$ cat config.mk
export PLATFORM = asap7
export DESIGN_NAME = pipe_stage_skid
export DESIGN_NICKNAME = d
export VERILOG_FILES = /design/src/rtl/pipe_stage_skid_pkg.sv /design/src/rtl/pipe_entry_reg.sv /design/src/rtl/pipe_stage_skid.sv
export SDC_FILE = /design/constraint.sdc
export NUM_CORES = 1
export LEC_CHECK = 0
export BUFFER_PORTS_ARGS = -buffer_cell BUFx3_ASAP7_75t_R
export CORE_ASPECT_RATIO = 0.9
export CORE_MARGIN = 1.2
export CORE_UTILIZATION = 61
export CORNER = BC
export DETAILED_ROUTE_END_ITERATION = 7
export HOLD_SLACK_MARGIN = 15.0
export PLACE_DENSITY = 0.84
export SKIP_CTS_REPAIR_TIMING = 1
export SLEW_MARGIN = 20
export SYNTH_ARGS = -nofsm -noshare
export SYNTH_HDL_FRONTEND = slang
export SYNTH_SLANG_ARGS = --single-unit
$ cat constraint.sdc
# times in ps, capacitances in fF
create_clock -name clk -period 380 [get_ports clk]
set_input_delay 19 -clock clk [delete_from_list [all_inputs] [get_ports clk]]
set_output_delay 19 -clock clk [all_outputs]
set_load 1 [all_outputs]
$ cat src/rtl/pipe_stage_skid_pkg.sv
// Shared definitions for the handshaked pipeline stage register.
package pipe_stage_skid_pkg;

  typedef enum logic [1:0] {PS_EMPTY, PS_MAIN, PS_BOTH} pipe_state_t;

  typedef struct packed {
    logic       reg_write;
    logic       mem_read;
    logic       mem_write;
    logic       branch;
    logic [3:0] alu_op;
  } ControlSignals;

  localparam int unsigned PS_DEFAULT_WIDTH = 32;

endpackage

$ cat src/rtl/pipe_entry_reg.sv
// One stage entry: payload plus error flag, load-enabled, async active-low clear.
module pipe_entry_reg #(
  parameter int unsigned W = 33
) (
  input  logic         clk,
  input  logic         reset_n,
  input  logic         load,
  input  logic [W-1:0] d,
  output logic [W-1:0] q
);

  always_ff @(posedge clk or negedge reset_n) begin
    if (!reset_n) begin
      q <= '0;
    end else if (load) begin
      q <= d;
    end
  end

endmodule

$ cat src/rtl/pipe_stage_skid.sv
// Valid/ready pipeline stage with optional skid entry, flush, sticky error flag
// and saturating stall counter.
module pipe_stage_skid
  import pipe_stage_skid_pkg::*;
#(
  parameter int unsigned WIDTH = PS_DEFAULT_WIDTH,
  parameter int unsigned SKID  = 1,
  parameter int unsigned CNT_W = 8
) (
  input  logic             clk,
  input  logic             reset_n,
  input  logic             in_valid,
  output logic             in_ready,
  input  logic [WIDTH-1:0] in_data,
  input  logic             in_err,
  input  logic             flush,
  output logic             out_valid,
  input  logic             out_ready,
  output logic [WIDTH-1:0] out_data,
  output logic             out_err,
  output logic             err_seen,
  output logic [CNT_W-1:0] stall_cnt
);

  localparam int unsigned EW = WIDTH + 1;

  pipe_state_t      state_q, state_d;
  logic             in_ready_q, in_ready_d;
  logic             err_seen_q, err_seen_d;
  logic [CNT_W-1:0] stall_cnt_q, stall_cnt_d;
  logic [EW-1:0]    main_q, main_d, skid_q;
  logic             main_load, skid_load;
  logic             accept, xfer;

  assign out_valid = (state_q != PS_EMPTY);
  assign out_data  = main_q[WIDTH-1:0];
  assign out_err   = main_q[WIDTH];
  assign in_ready  = (SKID != 0) ? in_ready_q : (!out_valid || out_ready);
  assign accept    = in_valid && in_ready;
  assign xfer      = out_valid && out_ready;
  assign err_seen  = err_seen_q;
  assign stall_cnt = stall_cnt_q;

  always_comb begin
    state_d   = state_q;
    main_d    = {in_err, in_data};
    main_load = 1'b0;
    skid_load = 1'b0;
    unique case (state_q)
      PS_EMPTY: begin
        if (accept) begin
          state_d   = PS_MAIN;
          main_load = 1'b1;
        end
      end
      PS_MAIN: begin
        // Without a skid entry, accept while full implies a transfer.
        if (accept && xfer) begin
          main_load = 1'b1;
        end else if (accept) begin
          state_d   = PS_BOTH;
          skid_load = 1'b1;
        end else if (xfer) begin
          state_d = PS_EMPTY;
        end
      end
      PS_BOTH: begin
        if (xfer) begin
          state_d   = PS_MAIN;
          main_d    = skid_q;
          main_load = 1'b1;
        end
      end
      default: state_d = PS_EMPTY;
    endcase
    // Flush only drops validity; payload registers keep their contents.
    if (flush) begin
      state_d   = PS_EMPTY;
      main_load = 1'b0;
      skid_load = 1'b0;
    end
    in_ready_d  = (state_d != PS_BOTH);
    err_seen_d  = err_seen_q | (xfer & out_err);
    stall_cnt_d = stall_cnt_q;
    if (out_valid && !out_ready && (stall_cnt_q != '1)) begin
      stall_cnt_d = stall_cnt_q + 1'b1;
    end
  end

  always_ff @(posedge clk or negedge reset_n) begin
    if (!reset_n) begin
      state_q     <= PS_EMPTY;
      in_ready_q  <= 1'b1;
      err_seen_q  <= 1'b0;
      stall_cnt_q <= '0;
    end else begin
      state_q     <= state_d;
      in_ready_q  <= in_ready_d;
      err_seen_q  <= err_seen_d;
      stall_cnt_q <= stall_cnt_d;
    end
  end

  pipe_entry_reg #(.W(EW)) u_main (
    .clk     (clk),
    .reset_n (reset_n),
    .load    (main_load),
    .d       (main_d),
    .q       (main_q)
  );

  generate
    if (SKID != 0) begin : g_skid
      pipe_entry_reg #(.W(EW)) u_skid (
        .clk     (clk),
        .reset_n (reset_n),
        .load    (skid_load),
        .d       ({in_err, in_data}),
        .q       (skid_q)
      );
    end else begin : g_no_skid
      assign skid_q = '0;
    end
  endgenerate

endmodule

$ cat asap7_excerpts/config.mk
# Some lines of asap7/config.mk
# A value set with ?= is a default, which the design's own settings replace.
export DONT_USE_CELLS          = *x1p*_ASAP7* *xp*_ASAP7*
export DONT_USE_CELLS          += SDF* ICG*
export MIN_ROUTING_LAYER       ?= M2
export MIN_CLK_ROUTING_LAYER   ?= M4
export MAX_ROUTING_LAYER       ?= M7
$ cat asap7_excerpts/tech.lef
# Some lines of asap7/lef/asap7_tech_1x_201209.lef
LAYER M1
  TYPE ROUTING ;
  DIRECTION VERTICAL ;
  PITCH 0.036 ;
  WIDTH 0.018 ;
END M1
LAYER M2
  TYPE ROUTING ;
  DIRECTION HORIZONTAL ;
  WIDTH 0.018 ;
  PITCH 0.045 0.036 ;
END M2
LAYER M3
  TYPE ROUTING ;
  DIRECTION VERTICAL ;
  PITCH 0.036 ;
  WIDTH 0.018 ;
END M3
LAYER M4
  TYPE ROUTING ;
  DIRECTION HORIZONTAL ;
  PITCH 0.048 ;
  WIDTH 0.024 ;
END M4
LAYER M5
  TYPE ROUTING ;
  DIRECTION VERTICAL ;
  PITCH 0.048 ;
  WIDTH 0.024 ;
END M5
LAYER M6
  TYPE ROUTING ;
  DIRECTION HORIZONTAL ;
  PITCH 0.064 ;
  WIDTH 0.032 ;
END M6
LAYER M7
  TYPE ROUTING ;
  DIRECTION VERTICAL ;
  PITCH 0.064 ;
  WIDTH 0.032 ;
  TYPE ROUTING ;
  DIRECTION VERTICAL ;
END M7
# Some lines of asap7/lef/asap7sc7p5t_28_R_1x_220121a.lef
SITE asap7sc7p5t
  CLASS CORE ;
  SIZE 0.054 BY 0.270 ;
END asap7sc7p5t
$ cat asap7_excerpts/setRC.tcl
# Some lines of asap7/setRC.tcl
# kohm/um and fF/um, for estimates until the routed wires are extracted.
set_layer_rc -layer M2 -resistance 4.62311E-02 -capacitance 1.84542E-01
set_layer_rc -layer M3 -resistance 3.63251E-02 -capacitance 1.53955E-01
set_layer_rc -layer M4 -resistance 2.03083E-02 -capacitance 1.89434E-01
set_layer_rc -layer M5 -resistance 1.93005E-02 -capacitance 1.71593E-01
set_layer_rc -layer M6 -resistance 1.18619E-02 -capacitance 1.76146E-01
set_layer_rc -layer M7 -resistance 1.25311E-02 -capacitance 1.47030E-01
set_wire_rc -signal -resistance 3.23151E-02 -capacitance 1.73323E-01
set_wire_rc -clock -resistance 5.13971E-02 -capacitance 1.44549E-01
$ cat asap7_excerpts/cells.lib
/* Excerpt of the cell library that the flow read, with its values unchanged. Cells: for some kinds
   of gate, the type with the most instances after synthesis (run 1). It also covers part of the
   worst setup path after synthesis (run 1). Some of that path's arcs have their delay table, with
   only the index points near the path's slews and loads. All files have the units and conditions of
   the first. Everything else is left out. */
/* asap7/lib/NLDM/asap7sc7p5t_AO_RVT_FF_nldm_211120.lib.gz */
library (asap7sc7p5t_AO_RVT_FF_nldm_211120) {
  delay_model : table_lookup;
  capacitive_load_unit (1,ff);
  leakage_power_unit : "1pW";
  time_unit : "1ps";
  voltage_unit : "1V";
  nom_temperature : 0;
  nom_voltage : 0.77;
  operating_conditions (PVT_0P77V_0C) {
    process : 1;
    temperature : 0;
    voltage : 0.77;
  }
  lu_table_template (delay_template_7x7_x1) {
    variable_1 : input_net_transition;
    variable_2 : total_output_net_capacitance;
  }
  cell (AO21x1_ASAP7_75t_R) {
    area : 0.08748;
    leakage_power () {
      value : 82.0151;
    }
    pin (Y) {
      direction : output;
      function : "(A1 * A2) + (B)";
    }
    pin (A1) {
      direction : input;
      capacitance : 0.620008;
    }
    pin (A2) {
      direction : input;
      capacitance : 0.634173;
    }
    pin (B) {
      direction : input;
      capacitance : 0.634463;
    }
  }
  cell (AOI21x1_ASAP7_75t_R) {
    area : 0.11664;
    pin (Y) {
      direction : output;
      function : "(!A1 * !B) + (!A2 * !B)";
      timing () {
        related_pin : "A2";
        timing_sense : negative_unate;
        timing_type : combinational;
        cell_rise (delay_template_7x7_x1) {
          index_1 ("20, 40");
          index_2 ("1.44, 2.88, 5.76, 11.52");
          values ( \
            "12.7651, 16.7629, 24.143, 38.7732", \
            "15.8286, 20.4805, 28.7235, 43.594" \
          );
        }
      }
    }
    pin (A1) {
      direction : input;
      capacitance : 1.23979;
    }
    pin (A2) {
      direction : input;
      capacitance : 1.08977;
    }
    pin (B) {
      direction : input;
      capacitance : 1.24162;
    }
  }
}
/* asap7/lib/NLDM/asap7sc7p5t_INVBUF_RVT_FF_nldm_220122.lib.gz */
library (asap7sc7p5t_INVBUF_RVT_FF_nldm_211120) {
  lu_table_template (delay_template_7x7_x1) {
    variable_1 : input_net_transition;
    variable_2 : total_output_net_capacitance;
  }
  cell (BUFx3_ASAP7_75t_R) {
    area : 0.08748;
    pin (Y) {
      direction : output;
      function : "A";
      timing () {
        related_pin : "A";
        timing_sense : positive_unate;
        timing_type : combinational;
        cell_rise (delay_template_7x7_x1) {
          index_1 ("20, 40, 80");
          index_2 ("2.88, 5.76, 11.52");
          values ( \
            "17.495, 20.3944, 25.6585", \
            "21.1285, 24.0605, 29.4169", \
            "25.8579, 28.8689, 34.2457" \
          );
        }
      }
    }
    pin (A) {
      direction : input;
      capacitance : 0.693513;
    }
  }
  cell (INVx1_ASAP7_75t_R) {
    area : 0.04374;
    leakage_power () {
      value : 32.6162;
    }
    pin (Y) {
      direction : output;
      function : "!A";
      timing () {
        related_pin : "A";
        timing_sense : negative_unate;
        timing_type : combinational;
        cell_fall (delay_template_7x7_x1) {
          index_1 ("20, 40, 80");
          index_2 ("5.76, 11.52");
          values ( \
            "21.2492, 34.4354", \
            "27.2499, 40.9069", \
            "35.6269, 53.035" \
          );
        }
      }
    }
    pin (A) {
      direction : input;
      capacitance : 0.683716;
    }
  }
}
/* asap7/lib/NLDM/asap7sc7p5t_OA_RVT_FF_nldm_211120.lib.gz */
library (asap7sc7p5t_OA_RVT_FF_nldm_211120) {
  lu_table_template (delay_template_7x7_x1) {
    variable_1 : input_net_transition;
    variable_2 : total_output_net_capacitance;
  }
  cell (OA21x2_ASAP7_75t_R) {
    area : 0.10206;
    pin (Y) {
      direction : output;
      function : "(A1 * B) + (A2 * B)";
      timing () {
        related_pin : "A2";
        timing_sense : positive_unate;
        timing_type : combinational;
        cell_rise (delay_template_7x7_x1) {
          index_1 ("10, 20");
          index_2 ("1.44, 2.88");
          values ( \
            "16.5926, 19.1316", \
            "19.3188, 21.8512" \
          );
        }
      }
    }
    pin (A1) {
      direction : input;
      capacitance : 0.618357;
    }
    pin (A2) {
      direction : input;
      capacitance : 0.64849;
    }
    pin (B) {
      direction : input;
      capacitance : 0.636321;
    }
  }
}
/* asap7/lib/NLDM/asap7sc7p5t_SEQ_RVT_FF_nldm_220123.lib */
library (asap7sc7p5t_SEQ_RVT_FF_nldm_220123) {
  cell (DFFASRHQNx1_ASAP7_75t_R) {
    area : 0.37908;
    leakage_power () {
      value : 190.671;
    }
    pin (QN) {
      direction : output;
      function : "IQN";
    }
    pin (CLK) {
      direction : input;
      capacitance : 0.503152;
    }
    pin (D) {
      direction : input;
      capacitance : 0.623429;
    }
    pin (RESETN) {
      direction : input;
      capacitance : 0.802909;
    }
    pin (SETN) {
      direction : input;
      capacitance : 1.16446;
    }
    ff (IQN,IQNN) {
      clear : "!SETN";
      clocked_on : "CLK";
      next_state : "!D";
      preset : "!RESETN";
    }
  }
}
# Cells and area after synthesis (run 1), for the excerpt's cell types
# synth_cells_by_type
lib_cell	n	total_area_um2
INVx1	81	3.543
DFFASRHQNx1	78	29.568
AO21x1	66	5.774
OA21x2	42	4.287
BUFx3	8	0.700
AOI21x1	1	0.117
types not in the excerpt (15)	170	16.636
all cells	446	60.624

# Worst setup path after synthesis (run 1), arc by arc
# No wires, ideal clock.
# synth_path_start
kind	reg-to-reg
launch_clock_arrival_ps	0.0
# synth_path_arcs
lib_cell	pins	edges	in_slew_ps	load_fF	cell_delay_ps
DFFASRHQNx1	CLK -> QN	rise -> rise	0.0	2.46	43.1
INVx1	A -> Y	rise -> fall	24.8	6.44	24.3
OR4x1	A -> Y	fall -> fall	35.2	4.29	40.8
AOI21x1	A2 -> Y	fall -> rise	27.7	4.03	21.3
BUFx3	A -> Y	rise -> rise	30.8	6.48	23.0
OA21x2	A2 -> Y	rise -> rise	16.6	0.62	16.9
# synth_capture
t_arrival_ps	169.4
t_required_ps	365.3
path_slack_ps	196.0

==> flow_summary.ini, run 1 <==
[setup_path]
crit_fanout = 34
cp_cell_sequence = AND2x2 -> NAND2x1 -> AOI21x1 -> BUFx3 -> OA21x2
crit_type = flip-flop to flip-flop
cp_num_buf_inv = 1
cp.arrival_ps = 310
max_stage_delay_ps = 67
cp_top_family = compound AO/OA/AOI/OAI gates
worst_ep_required_time_ps = 415
crit_path_start_kind = flip-flop
cp_slowest_cell = DFFASRHQNx1
cp-end-kind = flip-flop

[timing]
finalCritPeriodShare_pct = 72.42
report.final.slew_viol_count = 0
tightest_slew_ps = 183.2
relSlewSlack_pct = 42.75
skew_ps = 3.812
rsz0062_at_grt = false
min_period_ps = 275.2
tns_ps = 0
setup_viol = 0
setup_slack_ps = 104.8
hold_violations = 0
max_clock_freq_mhz = 3634

[route]
drt-m2-wl_um = 420
drc = 0
dr.pass1.iters = 4
avgViaCountPerCell = 6.799
ant_nets = 0
vias = 4950
drt_iter0_drc = 179
drt-total-wl_um = 1334
route.m3.wl_um = 673
post_drt_wl_per_cell_um = 1.832
wl_m4_um = 182

[pwr]
power_density_nw_per_um2 = 11890
leakage_nw = 37.35
vdd_drop_max_v = 0.004885

[floorplan]
die_area_um2 = 153.1
core_area_um2 = 95.67
die_w_um = 12.91
ioPinCount = 82
rows = 34
fp.dieH_um = 11.86
start_util_pct = 63.37

[cells_and_area]
diodes = 0
synthToLayoutAreaGrowth_pct = 27.44
drive_above_1_share_pct = 39.09
nets = 693

[placement]
dp_hpwl_um = 832.5
pre_cts_ws_ps = 121.8
io_buffers = 81
place_congestion = 0.5315

[yosys]
ys_ff_latch = 78
netlist.top_cell.by_area = DFFASRHQNx1
avgSynthCellArea_um2 = 0.1359
synthDistinctLibCells = 21
yosysTopAreaCellShare_pct = 48.77
ys_async_sr_fraction_pct = 100.0
synth-warning-count = 1
ys.flop_type = DFFASRHQNx1
syn_area_um2 = 60.62
synthTopCellsByArea = DFFASRHQNx1 49%, AO21x1 9.5%, AO221x1 7.9%
syn-instance-count = 446
seq_area_frac_synth_pct = 48.77

[cts]
cts_buffers = 9
tritoncts = done
cts_buffer_depth = 2
cts.sinks = 78
clockRootBuffer = BUFx2
cts_htree_levels = 3
clk_latency_ps = 47
clk_transition_reported_paths_ps = 28

[status]
outcome = complete, no violations

[run]
drv_cap = 0

[min_path]
min_path_type = input pin to flip-flop

[global_route]
grt_max_degree = 79
grt_pass1_vias = 4181
grt_pass1_wl_um = 1970
grtUsageTotal_pct = 9.846
grt_overflow = 0
==> layout by cell type, fill, tap and decap left out <==
| master | netlist | routed |
|---|---|---|
| BUFx3 | 8 | 86 |
| BUFx2 | 30 | 85 |
| INVx1 | 81 | 81 |
| DFFASRHQNx1 | 78 | 78 |
| TIEHIx1 | 1 | 78 |
| AO21x1 | 66 | 66 |
| OA21x2 | 42 | 42 |
| OR3x1 | 40 | 40 |
| AND2x2 | 36 | 36 |
| AO221x1 | 33 | 33 |
| NAND2x1 | 11 | 11 |
| OR4x1 | 5 | 5 |
| OR2x2 | 4 | 4 |
| AND3x1 | 3 | 3 |
| INVx3 | 0 | 3 |
| OAI21x1 | 2 | 2 |
| NOR2x2 | 1 | 1 |
| OR5x1 | 1 | 1 |
| AOI21x1 | 1 | 1 |
| AND5x1 | 1 | 1 |
| NOR2x1 | 1 | 1 |
| NOR3x1 | 1 | 1 |
| BUFx12 | 0 | 1 |
==> through the flow <==
stage / utilization, % / hold slack (ps) / instance area, um2 / instances / total power [mW]
finish: 80.75 / 16.98 / 77.26 / 728 / 0.9187
floorplan: - / -6.792 / 63.99 / 523 / 0.6402
CTS: 75.19 / -7.671 / 71.94 / 655 / 0.9012
global placement: 73.80 / 45.54 / 70.61 / 639 / 0.7338
detailed placement: 73.80 / 45.81 / 70.61 / 639 / 0.7397
global route: 80.75 / 15.32 / 77.26 / 728 / 0.9481
==> worst paths after layout <==
check	startpoint	end	slack (ps)	cells past startpoint
worst max-delay path	state_q[0]	u_main.q[32]	105	5
worst min-delay path	in_data[14]	g_skid.u_skid.q[14]	17	5
worst max register to register	state_q[0]	u_main.q[32]	105	5
worst min register to register	g_skid.u_skid.q[11]	g_skid.u_skid.q[11]	48	2
max in group asynchronous	reset_n	in_ready	291	3
min in group asynchronous	reset_n	u_main.q[20]	18	3
==> synth_stat cells (all sizes together), types with 3 or more instances <==
master     instances
NAND2             11
AND3               3
OR4                5
OR2                4
INV               81
DFFASRHQN         78
OR3               40
AND2              36
OA21              42
AO21              66
AO221             33
BUF               38
==> metal layers <==
| metal | part of all wire (%) | track usage (%) |
|---|---|---|
| M7 | 0 | 0 |
| M6 | 0 | 0 |
| M5 | 4.3 | 2.753 |
| M4 | 14 | 2.798 |
| M3 | 50 | 20.23 |
| M2 | 31 | 22.41 |
==> state kept, by name (all words and copies together), names as in the netlist <==
name	cells
g_skid.u_skid.q	33
state_q	2
in_ready	1
err_seen	1
u_main.q	33
stall_cnt	8
==> worst register-to-register path: stages (launching register included) <==
cell and delay (ps):
DFFASRHQNx1 67, AND2x2 51, NAND2x1 33, AOI21x1 53
BUFx3 36, OA21x2 24
==> report_power, final <==
group          switching, mW  internal, mW  leakage, nW  total, mW
sequential            0.0417         0.383         9.23      0.425
combinational          0.151         0.174         27.2      0.325
clock                  0.105        0.0636        0.897      0.169
==> kinds of logic after synthesis <==
logic type / share of synthesized area [%]
buffers and inverters: 10.61
AOI/OAI and AO/OA: 25.11
DFF: 48.77
other: 0.07215
and+or+nand+nor: 15.44
==> cell type report <==
| class | instances | area [um2] |
|---|---|---|
| clock buffer | 13 | 1.108 |
| multi-input combinational | 248 | 24.58 |
| timing repair buffer | 159 | 12.85 |
| fill | 478 | 18.41 |
| tap | 68 | 1.983 |
| clock inverter | 3 | 0.2187 |
| tie | 78 | 3.412 |
| sequential | 78 | 29.57 |
| inverter | 81 | 3.543 |
(Power assumes the default switching activity.)
==> inputs of run 2 (changes only) <==
CORE_UTILIZATION = 57   (was 61)
PLACE_DENSITY = 0.79   (was 0.84)
clock period = 270 ps   (was 380 ps; I/O delays follow)
==> flow_summary.ini, run 2 (synthesis gave the netlist of run 1 again) <==
[global_route]
grt_max_degree = 60
grt_pass1_vias = 4085
grtUsageTotal_pct = 9.476
grt_pass1_wl_um = 2032
grt_overflow = 0

[placement]
dpl_cell_area_um2 = 71.40
place_congestion = 0.5355
pre_cts_ws_ps = 54.93
dp_hpwl_um = 849.7
io_buffers = 81

[setup_path]
startpoint = state_q[1]
crit_path_end = g_skid.u_skid.q[0]
worst_ep_required_time_ps = 313
r2r-end = g_skid.u_skid.q[0]
rrSetupSlack_ps = 42
crit_fanout = 35
regToRegStartpoint = state_q[1]
cp-end-kind = flip-flop
cp.arrival_ps = 271
crit_path_start_kind = flip-flop
crit_type = flip-flop to flip-flop
reg2reg_depth = 7

[route]
drt-m2-wl_um = 453
ant_nets = 0
drc = 0
route.m3.wl_um = 712
post_drt_wl_per_cell_um = 1.810
dr.pass1.iters = 4
wl_m4_um = 175
avgViaCountPerCell = 6.776
drt-total-wl_um = 1397
vias = 5231
drt_iter0_drc = 198

[timing]
tightest_slew_ps = 195.2
relSlewSlack_pct = 39.00
setup_viol = 0
setup_slack_ps = 41.85
tns_ps = 0
report.final.slew_viol_count = 0
rsz0062_at_grt = false
finalCritPeriodShare_pct = 84.50
min_period_ps = 228.1
max_clock_freq_mhz = 4383
hold_violations = 0
skew_ps = 2.627

[pwr]
power_density_nw_per_um2 = 16520
vdd_drop_max_v = 0.007702
leakage_nw = 40.88
power_mw = 1.336

[cells_and_area]
stdcell_area_um2 = 80.88
final_util_pct = 79.24
final_common_cell = BUFx2
diodes = 0
nets = 736
synthToLayoutAreaGrowth_pct = 33.40
drive_above_1_share_pct = 42.74
final_cell_mix = 111 x BUFx2, 91 x BUFx3, 81 x INVx1

[cts]
cts_buffer_depth = 2
cts_buffers = 9
cts_htree_levels = 3
clk_transition_reported_paths_ps = 19
clockRootBuffer = BUFx4
tritoncts = done
cts.sinks = 78
clk_latency_ps = 47

[status]
outcome = complete, no violations

[floorplan]
ioPinCount = 82
die_area_um2 = 161.7
core_area_um2 = 102.1
fp.dieH_um = 12.18
rows = 35
start_util_pct = 59.40
die_w_um = 13.27

[min_path]
min_path_type = input pin to flip-flop

[run]
drv_cap = 0
-- run 2: per-layer routing --
metal	track usage, %	vias up	part of all wire [%]
M5	2.697	0	4.0
M3	18.74	445	51
M6	0	0	0
M4	2.731	68	13
M1	-	1916	-
M2	22.23	2802	32
M7	0	-	0
-- run 2: per-stage QoR --
step           instances  hold slack, ps
6_report             772           14.72
5_1_grt              772           15.08
4_1_cts              663          -11.40
3_5_place_dp         648           40.13
3_3_place_gp         648           38.97
2_1_floorplan        523          -12.29
-- run 2: worst max-delay path, stage by stage (launching register included) --
cell	delay, ps
DFFASRHQNx1	50
INVx1	15
BUFx3	35
OR5x1	40
BUFx3	27
OR2x2	24
BUFx2	13
OA21x2	12
-- run 2: worst min path at each step --
stage | startpoint | to | slack, ps | cells after the start
floorplan | reset_n | in_ready | -12 | 0
global placement | reset_n | g_skid.u_skid.q[31] | 39 | 1
detailed placement | in_data[4] | g_skid.u_skid.q[4] | 40 | 3
CTS | in_data[1] | g_skid.u_skid.q[1] | -11 | 3
global route | in_data[26] | u_main.q[26] | 15 | 5
finish | in_data[18] | u_main.q[18] | 15 | 5
-- run 2: area by class of cell --
cell class	instances	area [um2]
clock buffers	12	1.298
inverters	81	3.543
multi-input cells	248	24.58
well taps	70	2.041
fillers	530	21.18
flip-flops and latches	78	29.57
clock inverters	3	0.2333
repair buffers	202	16.20
tie cells	78	3.412
-- run 2: power breakdown --
group / switching (mW) / internal (mW) / leakage, nW / total [mW]
clock: 0.152 / 0.120 / 1.16 / 0.272
combinational: 0.216 / 0.250 / 30.5 / 0.466
sequential: 0.0577 / 0.541 / 9.23 / 0.598
==> inputs of run 3 (changes only) <==
clock period = 230 ps   (was 270 ps; I/O delays follow)
==> flow_summary.ini, run 3 (synthesis gave the netlist of run 1 again) <==
[cts]
clockRootBuffer = BUFx4
tritoncts = done
cts_htree_levels = 3
clk_latency_ps = 47
clk_transition_reported_paths_ps = 18
cts.sinks = 78
cts_buffer_depth = 2
cts_buffers = 9

[timing]
tns_ps = 0
skew_ps = 2.583
rsz0062_at_grt = false
relSlewSlack_pct = 44.84
hold_violations = 0
report.final.slew_viol_count = 0
min_period_ps = 211.1
max_clock_freq_mhz = 4738
finalCritPeriodShare_pct = 91.77
tightest_slew_ps = 176.5
setup_viol = 0

[pwr]
switchingPower_uw = 503.0
combinationalPowerShare_pct = 35.0
seq_power_share_pct = 44.6
netSwitchingFraction_pct = 32.06
power_mw = 1.569
vdd_drop_max_v = 0.009702
leakage_nw = 41.86
internal_power_mw = 1.066
power_density_nw_per_um2 = 19210
clkPwrFrac_pct = 20.3

[cells_and_area]
nets = 745
regArea_um2 = 29.57
fill_cells = 511
drive_above_1_share_pct = 43.46
multi_input_area_um2 = 24.58
diodes = 0
final_common_cell = BUFx2
synthToLayoutAreaGrowth_pct = 34.70
final_cell_mix = 111 x BUFx2, 98 x BUFx3, 81 x INVx1

[setup_path]
max_stage_delay_ps = 47
cp_top_family = buffers and inverters
cp_slowest_cell = DFFASRHQNx1
worst_ep_required_time_ps = 263
crit_path_start_kind = flip-flop
cp-end-kind = flip-flop
cp.arrival_ps = 244
crit_type = flip-flop to flip-flop
timing.critical_path.mode_cell = BUFx3
cp_num_buf_inv = 3
cp_cell_sequence = BUFx3 -> AND5x1 -> BUFx3 -> AND2x2 -> BUFx2 -> AO21x1
crit_fanout = 26

[global_route]
grt_pass1_wl_um = 2039
grtUsageTotal_pct = 9.562
grt_max_degree = 53
grt_overflow = 0
grt_pass1_vias = 4230

[min_path]
min_path_type = input pin to flip-flop

[floorplan]
core_area_um2 = 102.1
die_area_um2 = 161.7
die_w_um = 13.27
start_util_pct = 59.40
fp.dieH_um = 12.18
ioPinCount = 82
rows = 35

[route]
route.m3.wl_um = 710
drt_iter0_drc = 133
post_drt_wl_per_cell_um = 1.776
ant_nets = 0
drc = 0
vias = 5068
avgViaCountPerCell = 6.489
dr.pass1.iters = 5
drt-total-wl_um = 1387
drt-m2-wl_um = 449
wl_m4_um = 171

[placement]
io_buffers = 81
place_congestion = 0.5336
dp_hpwl_um = 878.8

[run]
drv_cap = 0

[status]
outcome = complete, no violations
==> run 3: changes by cell type in the layout (fill, tap and decap cells not counted) <==
cell | before | now
INVx5 | 0 | 1
INVx3 | 2 | 3
BUFx3 | 91 | 98
==> run 3: path summary, 6_finish.rpt <==
path | start | cells after the start | end | slack, ps
setup / recovery | state_q[1] | 6 | g_skid.u_skid.q[19] | 19
hold / removal | in_valid | 5 | state_q[0] | 18
setup reg to reg | state_q[1] | 6 | g_skid.u_skid.q[19] | 19
hold reg to reg | g_skid.u_skid.q[6] | 2 | g_skid.u_skid.q[6] | 48
max in group asynchronous | reset_n | 7 | g_skid.u_skid.q[15] | 127
min in group asynchronous | reset_n | 7 | in_ready | 26
==> run 3: metrics by stage <==
stage          utilization (%)  area, um2  cells  hold slack, ps  worst slack (ps)
2_1_floorplan                -      63.99    523          -14.29             45.98
3_3_place_gp             70.56      72.01    655           34.93             40.82
3_5_place_dp             70.56      72.01    655           33.40             38.11
4_1_cts                  72.09      73.57    670          -18.85             33.54
5_1_grt                  80.01      81.66    781           17.22             17.99
6_report                 80.01      81.66    781           17.94             18.93
==> run 3: cell type report <==
cell class / instances / share of cell area (%)
multi-input combinational: 248 / 30.10
tie: 78 / 4.178
tap: 70 / 2.500
clock inverter: 5 / 0.4999
clock buffer: 10 / 1.410
sequential: 78 / 36.21
inverter: 81 / 4.339
timing repair buffer: 211 / 20.76
==> run 3: metal layers <==
layer / vias up / part of all wire, % / track usage, %
M1: 1934 / - / -
M3: 415 / 51 / 19.32
M7: - / 0 / 0
M2: 2657 / 32 / 22.09
M5: 0 / 4.0 / 3.025
M6: 0 / 0 / 0
M4: 62 / 12 / 2.320
==> run 3: worst register-to-register path, stage delays in order, from the launching register on <==
cell         delay (ps)
DFFASRHQNx1          47
BUFx3                32
AND5x1               47
BUFx3                24
AND2x2               23
BUFx2                13
AO21x1               12
==> run 3: power groups by stage <==
stage | Clock, mW | Combinational [mW] | Sequential [mW]
after floorplan | 0 | 0.358 | 0.700
after global placement | 0 | 0.509 | 0.711
after detailed placement | 0 | 0.513 | 0.714
after CTS | 0.322 | 0.516 | 0.701
after global routing | 0.336 | 0.576 | 0.707
final | 0.319 | 0.549 | 0.700
